===== src/rtl/keyboard_event_fifo.sv =====
// Buffers PS/2 key events and serves READKEY pop/peek into the integer regfile.
// Define KEYBOARD_DROP_BREAK_EN to buffer make codes only.
module keyboard_event_fifo #(
  parameter int         DEPTH_LOG2 = 4,
  parameter logic [5:0] READKEY    = 6'h2A
) (
  input  logic        clk,
  input  logic        rst,
  input  logic [31:0] inst,
  input  logic        key_valid,
  input  logic [7:0]  key_status,
  input  logic [7:0]  keycode,
  output logic        enable,
  output logic        float,
  output logic [4:0]  addr,
  output logic [31:0] data,
  output logic        key_pending
);

  localparam int DEPTH = 1 << DEPTH_LOG2;
  localparam logic [DEPTH_LOG2:0] LP_FULL = {1'b1, {DEPTH_LOG2{1'b0}}};
  localparam logic [DEPTH_LOG2:0] LP_ONE  = {{DEPTH_LOG2{1'b0}}, 1'b1};
  localparam logic [DEPTH_LOG2-1:0] LP_PTR1 = {{(DEPTH_LOG2-1){1'b0}}, 1'b1};

  logic [15:0]           r_mem [DEPTH];
  logic [DEPTH_LOG2-1:0] r_wptr;
  logic [DEPTH_LOG2-1:0] r_rptr;
  logic [DEPTH_LOG2:0]   r_count;
  logic                  r_ovf;
  logic                  r_en;
  logic [4:0]            r_addr;
  logic [31:0]           r_data;
  logic                  r_pend;

  logic                  w_rd;
  logic                  w_empty;
  logic                  w_full;
  logic                  w_pop;
  logic                  w_evt;
  logic                  w_push;
  logic                  w_ovf_set;
  logic [DEPTH_LOG2:0]   w_count_nxt;
  logic [15:0]           w_head;
  logic                  w_unused;

  assign w_unused = ^{inst[25:21], inst[15:1]};

  assign w_rd    = (inst[31:26] == READKEY);
  assign w_empty = (r_count == '0);
  assign w_full  = (r_count == LP_FULL);
  assign w_pop   = w_rd && !w_empty && !inst[0];
  assign w_head  = r_mem[r_rptr];

`ifdef KEYBOARD_DROP_BREAK_EN
  assign w_evt = key_valid && !key_status[0];
`else
  assign w_evt = key_valid;
`endif

  // A pop in the same cycle frees the slot a full FIFO would otherwise refuse.
  assign w_push    = w_evt && (!w_full || w_pop);
  assign w_ovf_set = w_evt && w_full && !w_pop;

  always_comb begin
    w_count_nxt = r_count;
    if (w_push && !w_pop) w_count_nxt = r_count + LP_ONE;
    else if (w_pop && !w_push) w_count_nxt = r_count - LP_ONE;
  end

  always_ff @(posedge clk) begin
    if (!rst && w_push) r_mem[r_wptr] <= {key_status, keycode};
  end

  always_ff @(posedge clk) begin
    if (rst) begin
      r_wptr  <= '0;
      r_rptr  <= '0;
      r_count <= '0;
      r_ovf   <= 1'b0;
      r_en    <= 1'b0;
      r_addr  <= '0;
      r_data  <= '0;
      r_pend  <= 1'b0;
    end else begin
      if (w_push) r_wptr <= r_wptr + LP_PTR1;
      if (w_pop)  r_rptr <= r_rptr + LP_PTR1;
      r_count <= w_count_nxt;
      r_pend  <= (w_count_nxt != '0);
      if (w_ovf_set) r_ovf <= 1'b1;
      else if (w_rd) r_ovf <= 1'b0;
      r_en <= w_rd;
      if (w_rd) begin
        r_addr <= inst[20:16];
        if (w_empty) r_data <= {1'b1, r_ovf, 30'b0};
        else         r_data <= {1'b0, r_ovf, 14'b0, w_head};
      end
    end
  end

  assign enable      = r_en;
  assign float       = 1'b0;
  assign addr        = r_addr;
  assign data        = r_data;
  assign key_pending = r_pend;

endmodule


===== config.mk =====
export PLATFORM = ihp-sg13g2
export DESIGN_NAME = keyboard_event_fifo
export DESIGN_NICKNAME = d
export VERILOG_FILES = /design/src/rtl/keyboard_event_fifo.sv
export SDC_FILE = /design/constraint.sdc
export NUM_CORES = 1
export LEC_CHECK = 0
export BUFFER_PORTS_ARGS = -buffer_cell sg13g2_buf_2
export CELL_PAD_IN_SITES_DETAIL_PLACEMENT = 2
export CELL_PAD_IN_SITES_GLOBAL_PLACEMENT = 2
export CORE_MARGIN = 18
export CORE_UTILIZATION = 49
export DETAILED_ROUTE_END_ITERATION = 8
export GPL_TIMING_DRIVEN = 0
export HOLD_SLACK_MARGIN = 0.05
export PLACE_DENSITY = 0.95
export SLEW_MARGIN = 20
export SYNTH_ARGS = -nofsm -noshare
export SYNTH_HDL_FRONTEND = slang
export SYNTH_SLANG_ARGS = --single-unit

===== constraint.sdc =====
create_clock -name clk -period 4.56 [get_ports clk]
set_input_delay 0.912 -clock clk [delete_from_list [all_inputs] [get_ports clk]]
set_output_delay 0.912 -clock clk [all_outputs]
set_load 0.05 [all_outputs]

# Yosys cells after proc, flatten, opt, wreduce, memory -nomap -nowiden
# Memory sizes are Yosys's and may differ from the RTL's. A register that Yosys moved wholly into a read port is not among the register bits.
# Index checks and enable logic that the tools add are counted.
# Widths: inputs -> output; s select.
[word_totals]
memories = 1
elab_cells = 42
ramBits = 256
out_inout_bits = 40
inputBits = 51
ff_bits = 53
[classes]
mux = 9
reduce_logical = 18
eq_ne = 2
addsub = 4
[mem_list]
columns = ["memory", "words", "word_bits", "read_ports", "rd_clocked_by_memory_dff", "write_ports", "line", "source"]
rows = [
  ["r_mem", 16, 16, 1, 1, 1, "25", "logic [15:0] r_mem [DEPTH];"],
]
[ops]
columns = ["operator", "count"]
rows = [
  ["$mux 32", 1],
  ["$mux 5", 2],
  ["$add 4x1->4 const B", 2],
  ["$logic_and 1x1->1", 8],
  ["$mux 4", 2],
  ["$eq 6x6->1 const B", 1],
  ["$logic_not 1->1", 6],
  ["$add 5x1->5 const B", 1],
  ["$eq 5x5->1 const B", 1],
  ["$logic_not 5->1", 1],
  ["$reduce_bool 5->1", 1],
  ["$sub 5x1->5 const B", 1],
  ["$mux 1", 4],
  ["$reduce_bool 2->1", 1],
  ["$logic_or 1x1->1", 1],
]

# Depth between registers and ports, before layout
# Gate-level depths: netlist of the first run.
[depth]
ltp_word = 11
ltp_mapped = 11
mapped_depth_nobuf = 6

# Worst setup path after synthesis of the first run
# No wires, ideal clock.
[synth_path]
path_kind = "input to register"
startpoint = "input inst[30]"
endpoint = "memory r_mem[15][10]"
path_slack_ps = 2339
stages = 11
n_path_buf = 5
required_time_ps = 4442
setup_time_ps = 118
t_arrival_ps = 2103
path_cell_list = "or2_1 -> buf_2 -> or3_1 -> buf_4 -> a21oi_2 -> and2_1 -> buf_8 -> nand4_1 -> buf_8 -> buf_16 -> mux2_1"
[synth_via]
elab_chain_cells = 8
[synth_rtl]
columns = ["element", "line", "source"]
rows = [
  ["start: declaration", "9", "input logic [31:0] inst,"],
  ["$eq 6x6->1", "48", "assign w_rd = (inst[31:26] == READKEY);"],
  ["$logic_and 1x1->1 (2 in a row)", "51", "assign w_pop = w_rd && !w_empty && !inst[0];"],
  ["$logic_or 1x1->1", "61", "assign w_push = w_evt && (!w_full || w_pop);"],
  ["$logic_and 1x1->1", "61", ""],
  ["$logic_and 1x1->1", "71", "if (!rst && w_push) r_mem[r_wptr] <= {key_status, keycode};"],
  ["$mux 1", "71", ""],
  ["$mux 1 (implied by the code)", "71", ""],
  ["end: declaration", "25", ""],
]
# Every way passes these cells.

==> impl_metrics.tcl, run 1 <==
set metrics [dict create \
    grt-ovfl-total 0 \
    crit_fanout 8 \
    crit_type "reg2reg" \
    powerDensity_nw_per_um2 218 \
    core_um2 51600 \
    dr_total_vias 9561 \
    start_util 0.493 \
    drv_slew 0 \
    synthesis.area_um2 25500 \
    layout-drive-gt1-share 0.101 \
    leakage_nw 1520 \
    drt-initial-drc-count 661 \
    sw_frac_of_total 0.170 \
    power.internal_mw 5.54 \
    fin_crit_ns 2.80 \
    routabilityCongestion 0.508 \
    synth_seq_cells 299 \
    synth.top_cells.by_count "dfrbpq_1, mux2_1, buf_1, mux4_1, nand2_1" \
    required_ns 4.77 \
    min_path_type "reg2reg" \
    utilization 0.592 \
    cts_root_buf "buf_8" \
    critPathLaunchType "flip-flop" \
    drv_fanout 0 \
    grt_usage 0.126 \
    routed_wl_um 66600 \
    area_growth_syn_to_layout_pct 20.1 \
    rsz0062_at_grt "no" \
    ys_seq_area_frac 0.575 \
    dieHeight_um 264 \
    grt_max_degree 9 \
    num-nets-final 1476 \
    synth_warnings 1 \
    rows 60 \
    metal3_length_um 27500 \
    power_frac_comb 0.076 \
    max_freq_mhz 357 \
    clk_latency_ns 0.33 \
    antenna_found_initial 0 \
    syn_avg_cell_area_um2 26.4 \
    setup_ws_ns 1.76 \
    wl_per_cell_um 46.7 \
    path_clk_slew_ns 0.03 \
    ant_nets 0 \
    routedLengthmetal2_um 35700 \
    slew_headroom 0.748 \
    vias_per_cell 6.70 \
    drv_cap 0 \
    status "finished, final reports clean" \
    cts_tree "done" \
    synthTopCellsByArea "dfrbpq_1, mux2_1, mux4_1" \
    grt_first_pass_wirelength_um 95300 \
    synth_flop_cell "dfrbpq_1" \
    crit_arrival_ns 3.01 \
    die_w_um 264 \
    pre_cts_ws_ns 1.67 \
    drc 0 \
    postCtsSetupRepairBufs 0 \
    cts_made_buffers 47 \
    netlist.area_leader.share 0.575 \
    pwr-share-clk 0.338 \
    route.metal4.wl_um 3220 \
    total_power_mw 6.68 \
    finalSetupViolCount 0 \
    hold_violations 0 \
    drt_pass1_iterations 4 \
    clock_sink_count 299 \
    p_sw_mw 1.13 \
    cts_resized 0 \
    finalSetupTns_ns 0 \
    p_seq_frac 0.586 \
    hold_buffers 0 \
    worstSetupEndpointType "flip-flop" \
    yosys.area.top_type "dfrbpq_1" \
    grt_pass1_vias 10442 \
    hold_slack_ns 0.296 \
    synth_cell_type_count 36 \
    clock_path_buffers 3 \
    fillers 2669 \
    vdd_drop_max_mv 3.68 \
    portBuffers 38 \
    n_antenna_cell 0 \
    synthMostInstantiatedCell "dfrbpq_1" \
    synthCells 966 \
    period_share 0.614 \
    ios 91 \
    finClkSkew_ns 0.0138 \
    htree_levels 3 \
    worst_slew_pin_slew_ns 0.632 \
    die-area_um2 69700 \
    nWellTaps 0 \
    place_hpwl_um 42600 \
]
## cells in the final DEF, fill, tap and decap left out, types with 5 or more instances in the layout
cell / instances
dfrbpq_1: 299
o21ai_1: 18
nor2b_1: 8
inv_1: 5
nand2b_1: 14
buf_16: 44
buf_1: 133
tiehi: 299
buf_2: 51
a22oi_1: 23
nand4_1: 6
mux4_1: 64
tielo: 15
buf_4: 7
buf_8: 36
mux2_1: 259
nor2_1: 20
nand3_1: 6
a21o_1: 19
nor3_1: 10
and2_1: 9
a21oi_1: 22
nand2_1: 29
## final timing paths
path | startpoint | end | slack, ns | depth (start not counted)
max | flip-flop | data[11]$_SDFFE_PP0P_ | 1.76 | 10
max reg2reg | flip-flop | data[11]$_SDFFE_PP0P_ | 1.76 | 10
min reg2reg | addr[0]$_SDFFE_PP0P_ | addr[0]$_SDFFE_PP0P_ | 0.30 | 2
min | addr[0]$_SDFFE_PP0P_ | addr[0]$_SDFFE_PP0P_ | 0.30 | 2
## critical path, stage by stage, from the launching register on
cell and delay (ns):
dfrbpq_1 0.17, buf_2 0.11, buf_1 0.35, buf_2 0.22, buf_1 0.35, buf_2 0.23
buf_1 0.37, nand2_1 0.41, o21ai_1 0.23, nor3_1 0.13, a21o_1 0.12
## per-layer routing
metal / vias to the layer above / track usage / share of wire
Metal3: 328 / 0.186 / 0.41
Metal5: - / 0 / 0.0023
Metal1: 4400 / - / -
Metal4: 9 / 0.00887 / 0.048
Metal2: 4824 / 0.324 / 0.54
## cell type report
type,count,area [um^2],area share
repair buffers,98,780,0.0255
multi-input cells,537,9240,0.302
inverters,5,27.2,0.000890
plain buffers,123,1520,0.0498
tie cells,314,2280,0.0745
flip-flops and latches,299,14600,0.479
clock buffers,50,2070,0.0678
## power groups by stage
| stage | clock network, mW | registers [mW] | logic (mW) |
|---|---|---|---|
| final | 2.26 | 3.91 | 0.510 |
| after global routing | 2.35 | 3.92 | 0.542 |
| after CTS | 2.25 | 3.91 | 0.491 |
| after detailed placement | 0 | 3.93 | 0.461 |
| after global placement | 0 | 3.91 | 0.434 |
| after floorplan | 0 | 3.90 | 0.374 |
## through the flow
stage | instance area [um^2] | instances
finish | 30600 | 1426
global route | 30600 | 1426
CTS | 30600 | 1426
detailed placement | 28500 | 1376
global placement | 28100 | 1316
floorplan | 27700 | 1278
## flip-flops by register name, summed over array words and instances, names as in the netlist, 4 cells and up, named ones only
register,count
r_wptr,4
r_count,5
addr,5
data,18
r_rptr,4
r_mem,256
## cell families (layout without fill, tap and decap cells)
group,after synthesis,count (layout),share of synthesized area
compound gates,86,86,0.0358
xor+xnor,7,7,0.00399
buf+inv,128,276,0.0609
flops,299,299,0.575
mux,323,323,0.280
other cells,2,314,0.000570
simple gates,121,121,0.0429
Power figures use the tool's default switching activity.
==> run 2, diff against run 1 <==
CORE_UTILIZATION = 41   (was 49)
PLACE_DENSITY = 0.86   (was 0.95)
clock period = 2.4 ns   (was 4.56 ns; I/O delays follow)
==> impl_metrics.tcl, run 2 (synthesis gave the netlist of run 1 again) <==
set metrics [dict create \
    worst_slew_pin_slew_ns 0.634 \
    ant_nets 0 \
    n_antenna_cell 0 \
    final_cell_mix "dfrbpq_1, tiehi, mux2_1" \
    period_share 0.933 \
    metal3_length_um 24400 \
    fin_crit_ns 2.24 \
    nWellTaps 0 \
    clock_sink_count 299 \
    p_seq_frac 0.590 \
    crit_fanout 8 \
    wl_per_cell_um 38.9 \
    required_ns 2.59 \
    drv_slew 0 \
    hold_buffers 0 \
    grt_first_pass_wirelength_um 81600 \
    routed_wl_um 55500 \
    drv_fanout 0 \
    route.metal4.wl_um 438 \
    slew_headroom 0.747 \
    finalSetupTns_ns 0 \
    p_sw_mw 2.01 \
    hold_violations 0 \
    power_frac_comb 0.071 \
    leakage_nw 2080 \
    core_um2 61100 \
    largest_register_ffs 256 \
    pwr-share-clk 0.339 \
    dieHeight_um 285 \
    status "finished, final reports clean" \
    layout-drive-gt1-share 0.105 \
    finalSetupViolCount 0 \
    clk_latency_ns 0.32 \
    postCtsSetupRepairBufs 0 \
    die-area_um2 81300 \
    critPathLaunchType "flip-flop" \
    place_hpwl_um 41000 \
    die_w_um 285 \
    power.internal_mw 10.5 \
    min_path_type "reg2reg" \
    start_util 0.417 \
    fillers 3511 \
    top_register "r_mem" \
    multiInputGateArea_um2 9250 \
    crit_chain "buf_1 > buf_2 > buf_1 > nor2b_1 > buf_1 > buf_1 > a22oi_1 > a21oi_1 > a21o_1" \
    drt_pass1_iterations 4 \
    dr_total_vias 8535 \
    grt_usage 0.0904 \
    cp_slowest_cell "buf_1" \
    sw_frac_of_total 0.160 \
    cpMostUsedCell "buf_1" \
    drc 0 \
    drv_cap 0 \
    path_clk_slew_ns 0.03 \
    cts_root_buf "buf_8" \
    seqCellArea_um2 14600 \
    clock_path_buffers 3 \
    vdd_drop_max_mv 11.5 \
    drt-initial-drc-count 389 \
    routabilityCongestion 0.503 \
    cts_made_buffers 47 \
    max_freq_mhz 446 \
    htree_levels 3 \
    rrSetupSlack_ns 0.16 \
    max_stage_delay_ns 0.35 \
    cts_tree "done" \
    finClkSkew_ns 0.0130 \
    grt-ovfl-total 0 \
    min_from "addr[4]$_SDFFE_PP0P_" \
    portBuffers 38 \
    grt_max_degree 9 \
    utilization 0.501 \
    area_growth_syn_to_layout_pct 20.1 \
    fin_cells 1426 \
    crit_type "reg2reg" \
    routedLengthmetal2_um 30700 \
    antenna_found_initial 0 \
    ios 91 \
    place_inst 1376 \
    pre_cts_ws_ns -0.224 \
    setup_ws_ns 0.160 \
    powerDensity_nw_per_um2 410 \
    worstSetupEndpointType "flip-flop" \
    rows 65 \
    crit_arrival_ns 2.43 \
    rsz0062_at_grt "no" \
    num-nets-final 1476 \
    grt_pass1_vias 9586 \
    vias_per_cell 5.99 \
]
[run 2: changes by cell type in the layout (fill, tap and decap cells not counted)]
cell | before | now
buf_1 | 133 | 128
buf_2 | 51 | 56
nand2_1 | 29 | 28
nand2_2 | 1 | 2
[run 2: worst paths after layout]
path                                         endpoint  depth (start not counted)
worst max-delay path            data[12]$_SDFFE_PP0P_                          9
worst min-delay path             addr[4]$_SDFFE_PP0P_                          2
worst max register to register  data[12]$_SDFFE_PP0P_                          9
worst min register to register   addr[4]$_SDFFE_PP0P_                          2
[run 2: through the flow]
stage                     power [mW]  cell area, um^2  hold slack [ns]
after global placement          8.27            28100            0.286
after CTS                       12.6            30600            0.305
final                           12.5            30600            0.300
after global routing            12.9            30600            0.290
after floorplan                 8.12            27700            0.274
after detailed placement        8.33            28500            0.297
[run 2: worst max-delay path: cells and delay by family (launching register included)]
| family | cells | cell delay [ns] |
|---|---|---|
| AOI/OAI and AO/OA | 3 | 0.44 |
| buffers and inverters | 5 | 1.33 |
| DFF | 1 | 0.16 |
| and+or+nand+nor | 1 | 0.18 |
[run 2: timing repair]
| action | 4_1_cts | 5_1_grt |
|---|---|---|
| setup endpoints to repair | 11 | 12 |
| gates resized for setup | 2 | 4 |
| endpoints found under the hold margin | 0 | 0 |
| pin swaps | 0 | 0 |
[run 2: per-layer routing]
layer   part of all wire  vias up  global-route usage
Metal1                 -     4402                   -
Metal2              0.55     4050               0.226
Metal3              0.44       81               0.144
Metal4            0.0079        2                   0
Metal5           0.00013        -                   0
[run 2: cell type report]
cell class                      instances  area share
Clock buffer                           50      0.0677
Multi-Input combinational cell        537       0.302
Tie cell                              314      0.0745
Inverter                                5    0.000890
Sequential cell                       299       0.479
Buffer                                123      0.0498
Timing Repair Buffer                   98      0.0258
[run 2: power by group through the flow]
stage,registers [mW],logic [mW],clock network [mW]
after floorplan,7.40,0.711,0
after global placement,7.44,0.830,0
after detailed placement,7.46,0.870,0
after CTS,7.40,0.884,4.27
after global routing,7.42,0.970,4.47
final,7.40,0.895,4.25
==> run 3, diff against run 2 <==
ABC_AREA = 1   (was default)
CORE_UTILIZATION = 36   (was 41)
==> impl_metrics.tcl, run 3 <==
set metrics [dict create \
    hold_violations 0 \
    syn_avg_cell_area_um2 15.8 \
    fin_area_um2 31900 \
    required_ns 2.58 \
    synthMostInstantiatedCell "o21ai_1" \
    synth_seq_cells 299 \
    core_um2 71100 \
    dieHeight_um 305 \
    rrSetupSlack_ns 0.29 \
    status "finished, final reports clean" \
    path_clk_slew_ns 0.03 \
    synth_cell_type_count 24 \
    sw_frac_of_total 0.176 \
    crit_type "in2reg" \
    fin_cells 2193 \
    cts_made_buffers 47 \
    vdd_drop_max_mv 12.6 \
    top_register "r_mem" \
    seqCellArea_um2 14600 \
    die_w_um 305 \
    netlist.area_leader.share 0.561 \
    final_cell_mix "o21ai_1, dfrbpq_1, tiehi" \
    pwr-share-clk 0.347 \
    crit_arrival_ns 2.36 \
    worst_slew_pin_slew_ns 0.554 \
    area_growth_syn_to_layout_pct 22.1 \
    pre_cts_ws_ns -0.241 \
    place_inst 2141 \
    grt_max_degree 9 \
    grt_first_pass_wirelength_um 111000 \
    power_frac_comb 0.058 \
    cts_root_buf "buf_8" \
    crit_chain "buf_2 > inv_4 > nand2_2 > nor2_2 > nand3_1 > nand2_2 > nand2_2 > nor4_2 > nand2_2 > buf_2 > buf_1 > o21ai_1" \
    hold_slack_ns 0.287 \
    rsz0062_at_grt "no" \
    drv_cap 0 \
    die-area_um2 93200 \
    place_area_um2 29700 \
    routedLengthmetal2_um 40200 \
    htree_levels 3 \
    powerDensity_nw_per_um2 388 \
    fillers 4749 \
    clock_sink_count 299 \
    num-nets-final 2243 \
    antenna_found_initial 0 \
    startpoint "inst[26]" \
    rows 70 \
    ant_nets 0 \
    synth_warnings 1 \
    drc 0 \
    synth.top_cells.by_count "o21ai_1, dfrbpq_1, nand2_1, inv_1, a21oi_1" \
    drt-initial-drc-count 730 \
    start_util 0.367 \
    cp_slowest_cell "nor4_2" \
    routabilityCongestion 0.454 \
    period_share 0.909 \
    total_power_mw 12.4 \
    layout-drive-gt1-share 0.107 \
    wl_per_cell_um 34.9 \
    largest_register_ffs 256 \
    cts_tree "done" \
    drv_fanout 0 \
    crit_fanout 8 \
    leakage_nw 2550 \
    route.metal4.wl_um 2050 \
    nWellTaps 0 \
    synthCells 1653 \
    synthesis.area_um2 26100 \
    multiInputGateArea_um2 9300 \
    n_antenna_cell 0 \
    ys_seq_area_frac 0.561 \
    portBuffers 54 \
    synth_flop_cell "dfrbpq_1" \
    vias_per_cell 5.89 \
    worstSetupEndpointType "flip-flop" \
    finalSetupViolCount 0 \
    grt-ovfl-total 0 \
    power.internal_mw 10.2 \
    setup_ws_ns 0.219 \
    reg2reg_depth 12 \
    grt_pass1_vias 13691 \
    yosys.area.top_type "dfrbpq_1" \
    slew_headroom 0.779 \
    ios 91 \
    p_seq_frac 0.594 \
    max_freq_mhz 458 \
    drv_slew 0 \
    drt_pass1_iterations 4 \
    min_path_type "reg2reg" \
    grt_usage 0.106 \
    dr_total_vias 12914 \
    critPathLaunchType "input port" \
    cp-endpoint "r_mem[4][6]$_DFFE_PP_" \
    synthTopCellsByArea "dfrbpq_1, o21ai_1, nand2_1" \
    clk_latency_ns 0.32 \
    hold_buffers 0 \
    cpMostUsedCell "nand2_2" \
    finClkSkew_ns 0.00882 \
    routed_wl_um 76500 \
    r2r_end "data[1]$_SDFFE_PP0P_" \
    max_stage_delay_ns 0.47 \
    place_hpwl_um 62400 \
    clock_path_buffers 3 \
    metal3_length_um 34200 \
    fin_crit_ns 2.18 \
    mostFrequentLayoutCell "o21ai_1" \
    p_sw_mw 2.18 \
]
==> run 3: logic make-up after synthesis <==
family,count (synthesis),synth area share
other,2,0.000556
AND/OR/NAND/NOR,529,0.173
buffers and inverters,299,0.0820
flip-flops,299,0.561
AO/OA/AOI/OAI,524,0.184
==> run 3: cell type report <==
class	count	area share
timing repair buffer	178	0.0447
clock buffer	50	0.0650
multi-input combinational	1053	0.292
tie	314	0.0715
sequential	299	0.460
inverter	160	0.0276
buffer	139	0.0396
==> run 3: what timing repair did <==
item                       in CTS  in global routing
setup buffers                   0                  2
setup endpoints to repair       0                  9
resized for setup               0                  1
==> run 3: stage by stage <==
step                      utilization  setup TNS [ns]
after detailed placement        0.418           -9.33
after global routing            0.448               0
after floorplan                     -               0
final                           0.448               0
after CTS                       0.447               0
after global placement          0.406               0
==> run 3: how the worst min path moves through the flow <==
| stage | start | endpoint | slack, ns | cells after the start |
|---|---|---|---|---|
| 3_5_place_dp | r_mem[12][14]$_DFFE_PP_ | r_mem[12][14]$_DFFE_PP_ | 0.28 | 2 |
| 5_1_grt | inst[20] | addr[4]$_SDFFE_PP0P_ | 0.29 | 3 |
| 3_3_place_gp | r_rptr[3]$_SDFFE_PP0P_ | r_rptr[3]$_SDFFE_PP0P_ | 0.27 | 1 |
| 2_1_floorplan | r_rptr[3]$_SDFFE_PP0P_ | flip-flop | 0.26 | 1 |
| 6_report | r_mem[1][8]$_DFFE_PP_ | r_mem[1][8]$_DFFE_PP_ | 0.29 | 2 |
| 4_1_cts | r_mem[12][14]$_DFFE_PP_ | r_mem[12][14]$_DFFE_PP_ | 0.29 | 2 |
==> run 3: critical path: cells and delay by family <==
kind / cells / cell delay [ns]
AOI/OAI and AO/OA: 1 / 0.14
and+or+nand+nor: 7 / 1.26
buffers and inverters: 4 / 0.48
==> run 3: power groups by stage <==
stage / clock, mW / combinational [mW] / sequential [mW]
2_1_floorplan: 0 / 0.443 / 7.36
3_3_place_gp: 0 / 0.628 / 7.39
3_5_place_dp: 0 / 0.688 / 7.40
4_1_cts: 4.30 / 0.701 / 7.35
5_1_grt: 4.48 / 0.813 / 7.37
6_report: 4.29 / 0.722 / 7.35
==> run 3: metal layers <==
metal,vias to the layer above,share of wire,track usage
Metal5,-,0.000052,0
Metal4,2,0.027,0.00233
Metal3,297,0.45,0.172
Metal2,6140,0.53,0.260
Metal1,6475,-,-
